$ cat src/rtl/packet_byte_readout_if.sv
// Packet capture inputs and byte-stream outputs of the BLE packet readout.
// master = sniffer/host side, slave = the readout block.
interface packet_byte_readout_if #(
  parameter int DATA_W = 368
);
  logic              pkt_valid;
  logic [DATA_W-1:0] pkt_data;
  logic [8:0]        pkt_len;
  logic              out_valid;
  logic              out_ready;
  logic [7:0]        out_data;
  logic              out_last;

  modport master (
    output pkt_valid, pkt_data, pkt_len, out_ready,
    input  out_valid, out_data, out_last
  );

  modport slave (
    input  pkt_valid, pkt_data, pkt_len, out_ready,
    output out_valid, out_data, out_last
  );
endinterface

$ cat src/rtl/packet_byte_readout.sv
// Buffers one sniffed BLE packet and replays it as NB header + on-air bytes; header valid 1 cycle after strobe.
// Outputs hold under out_ready=0; strobes while busy are dropped. PKT_READOUT_DROP_CNT_EN adds drop_cnt + 2nd header byte.
module packet_byte_readout #(
  parameter int PACKET_LEN_MAX = 376,
  parameter int PREAMBLE_LEN   = 8
) (
  input  logic                  symbol_clk,
  input  logic                  rst,
  packet_byte_readout_if.slave  bus,
  output logic                  busy,
  output logic                  len_err
`ifdef PKT_READOUT_DROP_CNT_EN
  ,
  output logic [7:0]            drop_cnt
`endif
);

  localparam int DATA_W = PACKET_LEN_MAX - PREAMBLE_LEN;
  localparam int NB_MAX = DATA_W / 8;

  typedef enum logic [1:0] {
    IDLE,
    HDR,
`ifdef PKT_READOUT_DROP_CNT_EN
    HDR2,
`endif
    DATA
  } state_t;

  state_t            state, state_nxt;
  logic [DATA_W-1:0] pkt_buf;
  logic [5:0]        nb_q;
  logic [5:0]        rem;
  logic [5:0]        nb_in;
  logic              len_ok;
  logic              strobe_ok;
  logic              hs;
  logic              cap;
  logic [7:0]        data_byte;

  function automatic logic [7:0] bitrev(input logic [7:0] b);
    for (int i = 0; i < 8; i++) bitrev[i] = b[7-i];
  endfunction

  // Lengths below the preamble wrap to a huge NB and fail the range test.
  assign nb_in     = 6'((bus.pkt_len - 9'(PREAMBLE_LEN)) >> 3);
  assign len_ok    = (bus.pkt_len[2:0] == 3'd0) && (nb_in != 6'd0) && (nb_in <= 6'(NB_MAX));
  assign strobe_ok = bus.pkt_valid && len_ok;
  assign hs        = (state != IDLE) && bus.out_ready;
  assign cap       = (state_nxt == HDR) && (state != HDR);
  assign busy      = (state != IDLE);
  // rem counts down, so the earliest on-air byte is the highest slice.
  assign data_byte = pkt_buf[{rem, 3'b000} +: 8];

`ifdef PKT_READOUT_DROP_CNT_EN
  logic [7:0] drop_snap;
  logic       drop;

  assign drop = strobe_ok && (state != IDLE) && !cap;

  always_ff @(posedge symbol_clk or negedge rst) begin
    if (!rst) begin
      drop_cnt  <= 8'd0;
      drop_snap <= 8'd0;
    end else begin
      if (drop && (drop_cnt != 8'hFF)) drop_cnt <= drop_cnt + 8'd1;
      if (cap) drop_snap <= drop_cnt;
    end
  end
`endif

  always_comb begin
    state_nxt    = state;
    bus.out_valid = 1'b0;
    bus.out_data  = 8'h00;
    bus.out_last  = 1'b0;
    case (state)
      IDLE: begin
        if (strobe_ok) state_nxt = HDR;
      end
      HDR: begin
        bus.out_valid = 1'b1;
        bus.out_data  = {2'b00, nb_q};
`ifdef PKT_READOUT_DROP_CNT_EN
        if (hs) state_nxt = HDR2;
      end
      HDR2: begin
        bus.out_valid = 1'b1;
        bus.out_data  = drop_snap;
`endif
        if (hs) state_nxt = DATA;
      end
      DATA: begin
        bus.out_valid = 1'b1;
        bus.out_data  = bitrev(data_byte);
        bus.out_last  = (rem == 6'd0);
        if (hs && (rem == 6'd0)) state_nxt = strobe_ok ? HDR : IDLE;
      end
      default: state_nxt = IDLE;
    endcase
  end

  always_ff @(posedge symbol_clk or negedge rst) begin
    if (!rst) begin
      state   <= IDLE;
      pkt_buf <= '0;
      nb_q    <= 6'd0;
      rem     <= 6'd0;
      len_err <= 1'b0;
    end else begin
      state   <= state_nxt;
      len_err <= bus.pkt_valid && !len_ok;
      if (cap) begin
        pkt_buf <= bus.pkt_data;
        nb_q    <= nb_in;
      end
      if ((state != DATA) && (state_nxt == DATA)) rem <= nb_q - 6'd1;
      else if ((state == DATA) && hs && (rem != 6'd0)) rem <= rem - 6'd1;
    end
  end

endmodule

$ cat src/flat_wrapper.sv
// flat-port wrapper written by rule: the top's interface ports become plain ports
module packet_byte_readout_flat 
#(
  parameter int PACKET_LEN_MAX = 376,
  parameter int PREAMBLE_LEN   = 8
)
  (symbol_clk, rst, busy, len_err, bus_pkt_valid, bus_pkt_data, bus_pkt_len, bus_out_ready, bus_out_valid, bus_out_data, bus_out_last);
  packet_byte_readout_if #(.DATA_W((368))) bus_i ();
  input  logic symbol_clk;
  input  logic rst;
  output logic busy;
  output logic len_err;
  input wire logic [$bits(bus_i.pkt_valid)-1:0] bus_pkt_valid;
  input wire logic [$bits(bus_i.pkt_data)-1:0] bus_pkt_data;
  input wire logic [$bits(bus_i.pkt_len)-1:0] bus_pkt_len;
  input wire logic [$bits(bus_i.out_ready)-1:0] bus_out_ready;
  output wire logic [$bits(bus_i.out_valid)-1:0] bus_out_valid;
  output wire logic [$bits(bus_i.out_data)-1:0] bus_out_data;
  output wire logic [$bits(bus_i.out_last)-1:0] bus_out_last;
  assign bus_i.pkt_valid = bus_pkt_valid;
  assign bus_i.pkt_data = bus_pkt_data;
  assign bus_i.pkt_len = bus_pkt_len;
  assign bus_i.out_ready = bus_out_ready;
  assign bus_out_valid = bus_i.out_valid;
  assign bus_out_data = bus_i.out_data;
  assign bus_out_last = bus_i.out_last;
  packet_byte_readout #(.PACKET_LEN_MAX(PACKET_LEN_MAX), .PREAMBLE_LEN(PREAMBLE_LEN)) u_core (.symbol_clk(symbol_clk), .rst(rst), .bus(bus_i), .busy(busy), .len_err(len_err));
endmodule
$ cat config.mk
export PLATFORM = ihp-sg13g2
export DESIGN_NAME = packet_byte_readout_flat
export DESIGN_NICKNAME = d
export VERILOG_FILES = /design/src/rtl/packet_byte_readout_if.sv /design/src/rtl/packet_byte_readout.sv /design/src/flat_wrapper.sv
export SDC_FILE = /design/constraint.sdc
export NUM_CORES = 1
export LEC_CHECK = 0
export ABC_AREA = 1
export BUFFER_PORTS_ARGS = -buffer_cell sg13g2_buf_2
export CORE_ASPECT_RATIO = 0.5
export CORE_MARGIN = 20
export CORE_UTILIZATION = 50
export DETAILED_ROUTE_END_ITERATION = 7
export GPL_TIMING_DRIVEN = 0
export PLACE_DENSITY = 0.77
export SYNTH_ARGS = -nofsm -noshare
export SYNTH_HDL_FRONTEND = slang
export SYNTH_SLANG_ARGS = --single-unit
$ cat constraint.sdc
create_clock -name symbol_clk -period 1.7 [get_ports symbol_clk]
set_input_delay 0.425 -clock symbol_clk [delete_from_list [all_inputs] [get_ports symbol_clk]]
set_output_delay 0.425 -clock symbol_clk [all_outputs]
set_load 0.02 [all_outputs]
# Yosys cells after proc, flatten, opt, wreduce, memory -nomap -nowiden
# Cells that the tools add are included.
[classes]
addsub = 3
magnitude_cmp = 1
eq_ne = 6
n_shift = 1
n_mux = 10
n_reduce_logical = 19
[ops]
columns = ["operator", "count"]
rows = [
  ["368-bit by 10-bit variable part select with 8-bit output", 1],
  ["8-bit one-hot mux with 2 select lines", 1],
  ["6-bit 2-to-1 mux", 2],
  ["6-bit nonzero test", 2],
  ["6-bit by 1-bit subtractor with 6-bit output (second input constant)", 2],
  ["1-bit logical AND", 10],
  ["9-bit by 4-bit subtractor with 9-bit output (second input constant)", 1],
  ["6-bit <= comparator (second input constant)", 1],
  ["6-bit zero test", 1],
  ["2-bit 2-to-1 mux", 3],
  ["2-bit one-hot mux with 3 select lines", 1],
  ["2-bit by 1-bit equality test with 1-bit output (second input constant)", 2],
  ["2-bit equality test (second input constant)", 2],
  ["2-bit nonzero test", 2],
  ["3-bit zero test", 1],
  ["1-bit 2-to-1 mux", 3],
  ["2-bit zero test", 1],
  ["2-bit by 1-bit inequality test with 1-bit output (second input constant)", 1],
  ["2-bit inequality test (second input constant)", 1],
  ["2-bit OR reduction", 1],
  ["1-bit zero test", 1],
]
[word_totals]
ff_bits = 383
inputBits = 381

# Logic depth before layout (Yosys ltp)
# Gate-level depths: netlist of the first run.
[logic_depth]
word_depth = 11
ltp_mapped = 15

# Worst setup path after synthesis of the first run
# OpenSTA, ideal clock, no wires.
[synth_path]
kind = "register to output"
start = "register u_core.rem[0]"
end = "output port bus_out_data[6]"
arrival_time_ns = 1.160
required_time_ns = 1.275
path_slack_ns = 0.115
stages_incl_launch_ff = 14
path_cell_list = "dfrbpq_1 > buf_2 > buf_2 > buf_2 > buf_2 > o21ai_1 > o21ai_1 > nand2_1 > nand2_1 > nand2_1 > nand2_1 > nand2_1 > nor2b_1 > nor2_1"
[synth_between]
elab_chain_len = 2
[synth_rtl]
columns = ["element", "line", "rtl"]
rows = [
  ["start: declaration", "packet_byte_readout.sv:33", "logic [5:0] rem;"],
  ["start signal: assignment", "packet_byte_readout.sv:117", "if ((state != DATA) && (state_nxt == DATA)) rem <= nb_q - 6'd1;"],
  ["start signal: assignment", "packet_byte_readout.sv:118", "else if ((state == DATA) && hs && (rem != 6'd0)) rem <= rem - 6'd1;"],
  ["368-bit by 10-bit variable part select with 8-bit output", "packet_byte_readout.sv:53", "assign data_byte = pkt_buf[{rem, 3'b000} +: 8];"],
  ["8-bit one-hot mux with 2 select lines", "packet_byte_readout.sv:77", "case (state)"],
  ["end: declaration", "flat_wrapper.sv:18", "output wire logic [$bits(bus_i.out_data)-1:0] bus_out_data;"],
]
# Every way passes these cells.

# Worst setup path after layout of the first run
[layout_path]
start = "register u_core.rem[0]"
end = "output port bus_out_data[2]"
# Same word-level chain as after synthesis.

==> results.cfg, run 1 <==
[finish]
design_area_um2 = 49340
fill_cells = 2545
antennaDiodeCount = 0
postLayoutCoreUtil_pct = 70.79
area_growth_pct = 39.11
nets = 2923
final_cells = 2541
drive_gt1_share_pct = 35.22
regArea_um2 = 18770
multiInputGateArea_um2 = 14220

[die]
taps = 0
num_rows = 49
start_util_pct = 50.89
die_y_um = 228.3
io_pins = 393
fp.dieW_um = 416.7
core_area_um2 = 69700
die_area_um2 = 95140

[detailed_routing]
drt-initial-drc-count = 2178
routed_wl_um = 120100
wire_per_inst_um = 47.27
drt-pass1-iter-count = 5
num_vias = 18417
detail-route-antenna-nets = 0
routed_via_density = 7.248
drc = 0

[sta]
post-route-period-util_pct = 140.2
finalHoldViolCount = 0
tightest_slew_ns = 0.3065
clock-skew-final_ns = 0.007055
timing.hold.ws_ns = 0.2929
drv_fanout = 0
timing.final.crit_period_ns = 2.383
slew_headroom_pct = 87.78
final-setup-viol-count = 382
drv_slew = 0
tns_ns = -73.14
max_freq_mhz = 419.6
setup_slack_ns = -0.6834
rsz0062_at_grt = true

[clock_network]
cts-buffers-inserted = 57
cts_tree = done
hold_buffers = 0
htree_levels = 3
cts.sinks = 383
clock_path_buffers = 3
clockRootBuffer = buf_16
clk_latency_ns = 0.29
clkTransAtPathRegs_ns = 0.03

[power_and_ir_drop]
irDropWorstVdd_uv = 50200
power_mw = 41.33
p_leak_nw = 1883
p_per_area_nw_per_um2 = 837.6

[synth]
synth_area_leaders = dfrbpq_1 (53%), mux2_1 (16%), nand2_1 (6.2%)
syn_nets = 2203
seq_area_frac_synth_pct = 52.90
synth_seq_cells = 383
synth_commonest_cells = dfrbpq_1 (383), mux2_1 (318), nand2_1 (303)
ys_types = 27
synth_area_leader_cell = dfrbpq_1
synth_top_area_share_pct = 52.90
syn_area_um2 = 35470
yosysWarnings = 1
syn_inst = 1822
synthFlopType = dfrbpq_1
syn_area_per_cell_um2 = 19.47
synth_most_common_cell = dfrbpq_1

[grt]
grt_max_degree = 9
grt_pass1_wl_um = 157600
grt_pass1_vias = 17531
grt_overflow = 0
grt_antenna_before_repair = 0
grt_use_total_pct = 15.18

[critical_path]
cp-start-kind = flop
rrSetupSlack_ns = -0.27
critPathBufInv = 6
crit_chain = buf_8 -> buf_16 -> buf_16 -> buf_16 -> buf_1 -> nand2_1 -> nand2_1 -> nand2_1 -> nand2_1 -> nand2_1 -> nand2_1 -> nand2_1 -> nand2_1 -> nand2_1 -> nand3_1 -> nand2_1 -> nand2_2 -> buf_8
crit_path_frequent_cell = nand2_1
critPathKind = flop to primary output
crit_family = simple AND/OR/NAND/NOR gates
crit_path_max_incr_delay_ns = 0.23
worstPathArrival_ns = 1.96
worstPathMaxFanout = 8
cp_slowest_cell = dfrbpq_2
cp.required_ns = 1.27
cp-end-kind = primary output

[run]
cap_violations = 0

[run_status]
outcome = finished with violations
violations = setup timing

[placed_design]
hpwl_um = 82690
post-place-ws_ns = -1.264
place_congestion = 0.5035
port_buffers = 391
placed_cell_area_um2 = 40340
dp_cells = 2395

[worst_hold_path]
hold_path.class = flop to flop
-- where the power goes --
group          switching, mW  internal, mW  total (mW)
sequential              1.63          17.9        19.5
clock                   2.80          4.88        7.68
combinational           7.08          7.04        14.1
-- registers in the layout (all words and copies together) (netlist names) --
register / cells
u_core.pkt_buf: 368
u_core.state: 2
u_core.rem: 6
u_core.len_err: 1
u_core.nb_q: 6
-- per-layer routing --
metal   vias to the layer above  GRT usage [%]  wire length, µm
Metal1                     7860              -                -
Metal3                     1691          20.77            44240
Metal5                        -         0.5722             1720
Metal4                      105          2.524            15480
Metal2                     8761          39.04            58660
-- tightest hold or removal path, cell delays in order, from the launching register on --
cell,delay (ns)
dfrbpq_1,0.16
inv_1,0.04
a21oi_1,0.05
-- cell families after synthesis --
logic type / count (synthesis) / synth area share [%]
compound gates: 211 / 5.588
xor+xnor: 5 / 0.2046
flops: 383 / 52.90
mux: 318 / 16.27
simple gates: 711 / 16.48
buf+inv: 194 / 8.559
-- cell type report --
type / instances / share of cell area [%]
Buffer: 110 / 5.943
Clock buffer: 57 / 5.240
Clock inverter: 1 / 0.01103
Multi-Input combinational cell: 1245 / 28.82
Inverter: 71 / 0.8605
Timing Repair Buffer: 674 / 21.08
Sequential cell: 383 / 38.04
-- worst paths after layout --
path | cells after the start | endpoint | from
max in group asynchronous | 6 | u_core.pkt_buf[148] | rst
worst max register to register | 14 | u_core.pkt_buf[198] | u_core.rem[2]
min in group asynchronous | 2 | u_core.pkt_buf[86] | rst
worst min register to register | 2 | u_core.pkt_buf[244] | u_core.pkt_buf[244]
worst min-delay path | 2 | u_core.pkt_buf[244] | u_core.pkt_buf[244]
worst max-delay path | 18 | bus_out_data[2] | u_core.rem[0]
-- layout by cell type, fill, tap and decap left out, types with 2 or more instances in the layout --
| cell | instances |
|---|---|
| a21oi_1 | 92 |
| a21oi_2 | 40 |
| a22oi_1 | 38 |
| buf_1 | 134 |
| buf_16 | 201 |
| buf_2 | 405 |
| buf_4 | 25 |
| buf_8 | 76 |
| dfrbpq_1 | 379 |
| dfrbpq_2 | 4 |
| inv_1 | 65 |
| inv_2 | 4 |
| inv_8 | 2 |
| mux2_1 | 318 |
| nand2_1 | 261 |
| nand2_2 | 44 |
| nand2b_1 | 141 |
| nand3_1 | 85 |
| nand4_1 | 2 |
| nor2_1 | 40 |
| nor2_2 | 84 |
| nor2b_1 | 38 |
| nor2b_2 | 8 |
| nor3_1 | 4 |
| o21ai_1 | 41 |
| xnor2_1 | 3 |
| xor2_1 | 2 |
-- repair_timing --
| action | 4_1_cts | 5_1_grt |
|---|---|---|
| resized for setup | 624 | 77 |
| endpoints found under the setup margin | 388 | 382 |
| setup buffers | 87 | 17 |
| pin swaps | 73 | 72 |
No activity file was read; power rests on OpenSTA's default activity.
==> run 2, diff against run 1 <==
- MAX_ROUTING_LAYER: unset -> Metal4
==> results.cfg, run 2 (synthesis gave the netlist of run 1 again) <==
[power_and_ir_drop]
p_leak_nw = 1864
swShare_pct = 28.87
irDropWorstVdd_uv = 51030
p_sw_mw = 12.13
p_int_mw = 29.88
power_frac_clock_pct = 18.3
p_comb_share_pct = 35.0
p_per_area_nw_per_um2 = 838.4
pwr-share-seq_pct = 46.7

[sta]
clock-skew-final_ns = 0.007327
setup_slack_ns = -0.7974
timing.final.crit_period_ns = 2.497
tightest_slew_ns = 0.3387
timing.hold.ws_ns = 0.2946
drv_fanout = 0
max_freq_mhz = 400.4
tns_ns = -140.60
finalHoldViolCount = 0
rsz0062_at_grt = true
final-setup-viol-count = 388
drv_slew = 0
slew_headroom_pct = 86.49
post-route-period-util_pct = 146.9

[critical_path]
cp-start-kind = flop
cp-end-kind = primary output
rrSetupSlack_ns = -0.44
cp.required_ns = 1.27
critPathKind = flop to primary output
worstPathMaxFanout = 8
worstPathArrival_ns = 2.07

[die]
start_util_pct = 50.89
core_area_um2 = 69700
num_rows = 49
taps = 0
fp.dieW_um = 416.7
die_y_um = 228.3
die_area_um2 = 95140
io_pins = 393

[grt]
grt_max_degree = 9
grt_use_total_pct = 21.02
grt_overflow = 0
grt_antenna_before_repair = 0
grt_pass1_vias = 17623
grt_pass1_wl_um = 158600

[clock_network]
clkTransAtPathRegs_ns = 0.03
htree_levels = 3
cts.sinks = 383
cts-buffers-inserted = 57
hold_buffers = 0
clockRootBuffer = buf_16
clock_path_buffers = 3
clk_latency_ns = 0.29
cts_tree = done

[detailed_routing]
drt-pass1-iter-count = 5
routed_wl_um = 127500
drc = 0
num_vias = 19247
wire_per_inst_um = 49.95
routed_via_density = 7.542
detail-route-antenna-nets = 0
drt-initial-drc-count = 2598

[worst_hold_path]
hold_path.class = flop to flop

[placed_design]
place_congestion = 0.6246
dp_cells = 2395
hpwl_um = 82690
port_buffers = 391

[run_status]
outcome = finished with violations
violations = setup timing

[finish]
layout_common_cells = buf_2 (408), dfrbpq_1 (379), mux2_1 (318), nand2_1 (268), buf_16 (212)
area_growth_pct = 41.28
final_cells = 2552
top_register = u_core.pkt_buf
nets = 2934
largest_reg_flops = 368
largestRegisters = u_core.pkt_buf x368, u_core.nb_q x6, u_core.rem x6
antennaDiodeCount = 0
drive_gt1_share_pct = 36.83
final_common_cell = buf_2

[run]
cap_violations = 0
-- run 2: changes by cell type in the layout (fill, tap and decap cells not counted), sizes merged --
cell  before  now
buf      841  852
-- run 2: metal layers --
metal / wire, µm / vias to the layer above / part of all wire (%) / track usage, %
Metal3: 48700 / 1977 / 38 / 21.37
Metal5: 0 / - / 0 / -
Metal4: 17300 / 0 / 14 / 1.866
Metal1: - / 7876 / - / -
Metal2: 61480 / 9394 / 48 / 39.72
-- run 2: power groups by stage --
| stage | sequential [mW] | combinational, mW | clock (mW) |
|---|---|---|---|
| 4_1_cts | 19.3 | 12.5 | 7.51 |
| 5_1_grt | 19.8 | 15.1 | 7.91 |
| 6_report | 19.6 | 14.7 | 7.70 |
| 2_1_floorplan | 18.8 | 6.55 | 0 |
| 3_5_place_dp | 19.3 | 9.99 | 0 |
| 3_3_place_gp | 19.4 | 9.26 | 0 |
-- run 2: stage by stage --
stage | instance area (µm²) | util, % | worst slack [ns] | power, mW
final | 50110 | 71.89 | -0.7974 | 42.01
after detailed placement | 40340 | 57.87 | -1.264 | 29.29
after CTS | 48680 | 69.85 | -0.5414 | 39.25
after global routing | 50110 | 71.89 | -0.8581 | 42.84
after floorplan | 35470 | - | 0.1147 | 25.33
after global placement | 39020 | 55.97 | -3.780 | 28.68
-- run 2: worst paths after layout --
path                                     start                   to  cells past startpoint
max                              u_core.rem[0]      bus_out_data[5]                     15
min                        u_core.pkt_buf[214]  u_core.pkt_buf[214]                      2
max reg2reg                      u_core.rem[2]  u_core.pkt_buf[262]                     16
min reg2reg                u_core.pkt_buf[214]  u_core.pkt_buf[214]                      2
max in group asynchronous                  rst  u_core.pkt_buf[146]                      6
min in group asynchronous                  rst   u_core.pkt_buf[86]                      2
-- run 2: critical path, cell delays in order (launching register included) --
cell and delay, ns:
dfrbpq_2 0.21, inv_4 0.09, buf_8 0.10, buf_8 0.10, buf_8 0.10, buf_8 0.11
nand2b_1 0.08, nand3_1 0.08, a21oi_1 0.11, nor2_2 0.13, nand2_2 0.08, nand2_1 0.08
nand3_1 0.18, nand2_1 0.12, nand2_2 0.11, buf_8 0.10
-- run 2: layout make-up --
class | instances | area, µm²
Sequential cell | 383 | 18770
Timing Repair Buffer | 691 | 11250
Multi-Input combinational cell | 1245 | 14390
Buffer | 104 | 2698
Clock inverter | 1 | 5.443
Clock buffer | 57 | 2586
Inverter | 71 | 410.1
Fill cell | 2430 | 19590
-- run 2: repair_timing --
| item | 4_1_cts | 5_1_grt |
|---|---|---|
| gates resized for setup | 624 | 179 |
| setup buffers | 87 | 39 |
| pin swaps | 73 | 83 |
| endpoints found under the setup margin | 388 | 382 |
==> run 3, diff against run 2 <==
- ABC_AREA: 1 -> unset
- PLACE_DENSITY: 0.77 -> 0.78
==> results.cfg, run 3 <==
[detailed_routing]
wl_metal3_um = 39340
detail-route-antenna-nets = 0
wl_metal4_um = 6196
drt-pass1-iter-count = 5
drc = 0
routed_via_density = 7.642
wire_per_inst_um = 54.43
wl_metal2_um = 55760
drt-initial-drc-count = 1235
num_vias = 14222
routed_wl_um = 101300

[clock_network]
cts_tree = done
hold_buffers = 0
cts.sinks = 383
clk_latency_ns = 0.28
cts-buffers-inserted = 57
htree_levels = 3
clkTransAtPathRegs_ns = 0.02
clockRootBuffer = buf_16
clock_path_buffers = 3

[run_status]
outcome = finished with violations
violations = setup timing

[sta]
finalHoldViolCount = 0
final-setup-viol-count = 319
slew_headroom_pct = 87.61
drv_fanout = 0
clock-skew-final_ns = 0.003916
setup_slack_ns = -0.5813
max_freq_mhz = 438.3
timing.final.crit_period_ns = 2.281
rsz0062_at_grt = true
tightest_slew_ns = 0.3107
post-route-period-util_pct = 134.2
drv_slew = 0
tns_ns = -26.42

[finish]
largest_reg_flops = 368
postLayoutCoreUtil_pct = 72.25
final_common_cell = buf_2
layout_common_cells = buf_2 (412), mux2_1 (406), dfrbpq_1 (382), buf_16 (168), buf_1 (102)
fill_cells = 2145
nets = 2243
largestRegisters = u_core.pkt_buf x368, u_core.nb_q x6, u_core.rem x6
antennaDiodeCount = 0
area_growth_pct = 39.35
top_register = u_core.pkt_buf
drive_gt1_share_pct = 37.18

[run]
cap_violations = 0

[synth]
yosysWarnings = 1
synth_most_common_cell = mux2_1
synthFlopType = dfrbpq_1
synth_area_leaders = dfrbpq_1 (58%), mux2_1 (23%), mux4_1 (9.2%)
synth_top_area_share_pct = 57.81
synth_area_leader_cell = dfrbpq_1
synth_seq_cells = 383
syn_area_um2 = 32460
synth_commonest_cells = mux2_1 (409), dfrbpq_1 (383), mux4_1 (78)
syn_nets = 1570
syn_inst = 1189
seq_area_frac_synth_pct = 57.81
syn_area_per_cell_um2 = 27.30
ys_types = 32

[critical_path]
critPathKind = flop to primary output
cp.required_ns = 1.27
worstPathMaxFanout = 6
cp-start-kind = flop
reg2regPathDepth = 15
rrSetupSlack_ns = -0.16
cp-end-kind = primary output
worstPathArrival_ns = 1.86

[die]
core_area_um2 = 62600
start_util_pct = 51.85
fp.dieW_um = 400.3
die_area_um2 = 88130
io_pins = 393
die_y_um = 220.2
num_rows = 46
taps = 0

[worst_hold_path]
hold_path.class = flop to flop
whs_path_depth = 1

[power_and_ir_drop]
irDropWorstVdd_uv = 15020
p_comb_share_pct = 33.4
power_frac_clock_pct = 18.7
p_sw_mw = 10.23
p_leak_nw = 1640
p_int_mw = 30.87
pwr-share-seq_pct = 47.9
swShare_pct = 24.88
p_per_area_nw_per_um2 = 908.8

[grt]
grt_overflow = 0
grt_pass1_wl_um = 130600
grt_use_total_pct = 18.78
grt_max_degree = 9
grt_antenna_before_repair = 0
grt_pass1_vias = 14013

[placed_design]
port_buffers = 392
hpwl_um = 74340
place_congestion = 0.6378
-- run 3: cell count changes in the layout (fill, tap and decap cells not counted), moves of 44 or more --
cell / delta
a21oi_2: -68
buf_16: -44
inv_1: -58
mux2_1: +88
mux4_1: +78
nand2_1: -246
nand2b_1: -129
nand3_1: -77
nor2_2: -78
-- run 3: final cells by class --
cell class / instances / area (µm²) / share of cell area, %
inverters: 10 / 92.53 / 0.2046
clock buffers: 57 / 2586 / 5.717
multi-input cells: 708 / 12650 / 27.97
plain buffers: 86 / 2674 / 5.913
repair buffers: 616 / 8455 / 18.69
clock inverters: 1 / 5.443 / 0.01204
flip-flops and latches: 383 / 18760 / 41.49
-- run 3: power by group through the flow --
stage	sequential [mW]	clock [mW]	combinational [mW]
floorplan	18.9	0	7.06
global placement	19.6	0	9.76
detailed placement	19.6	0	10.3
CTS	19.5	7.54	12.5
global route	20.0	7.90	14.2
finish	19.7	7.67	13.7
-- run 3: logic make-up after synthesis --
logic type | share of synthesized area (%)
mux | 32.02
flops | 57.81
simple gates | 3.265
buf+inv | 3.595
compound gates | 2.860
xor+xnor | 0.4472
-- run 3: final timing paths --
kind / end / from
setup / recovery: bus_out_data[7] / u_core.rem[1]
hold / removal: u_core.pkt_buf[228] / u_core.pkt_buf[228]
setup reg to reg: u_core.pkt_buf[329] / u_core.rem[0]
hold reg to reg: u_core.pkt_buf[228] / u_core.pkt_buf[228]
max in group asynchronous: u_core.pkt_buf[14] / rst
min in group asynchronous: u_core.pkt_buf[190] / rst
-- run 3: through the flow --
stage	cells	hold WS (ns)	setup WS, ns	total power [mW]	instance area [µm²]
final	1861	0.3138	-0.5813	41.10	45230
after global placement	1581	0.3084	-3.368	29.32	36050
after global routing	1861	0.2944	-0.6723	42.05	45230
after detailed placement	1723	0.3092	-1.452	29.89	37080
after CTS	1825	0.2957	-0.5115	39.59	42390
after floorplan	1189	0.2802	0.0007989	26.00	32490
-- run 3: worst max-delay path, stage by stage, from the launching register on --
cell	delay, ns
dfrbpq_2	0.23
buf_8	0.10
buf_8	0.07
nor2b_1	0.28
a22oi_1	0.16
a21o_1	0.15
a221oi_1	0.20
a221oi_1	0.14
a21oi_2	0.11
buf_2	0.14
-- run 3: per-layer routing --
metal   GRT usage (%)  vias to the layer above  part of all wire (%)
Metal3          19.64                      792                    39
Metal1              -                     6184                     -
Metal5              -                        -                     0
Metal2          35.73                     7246                    55
Metal4         0.7272                        0                   6.1
-- run 3: timing repair --
item                       CTS  global route
pin swaps                   28            35
setup buffers               45            47
gates resized for setup    311           193
setup endpoints to repair  374           326
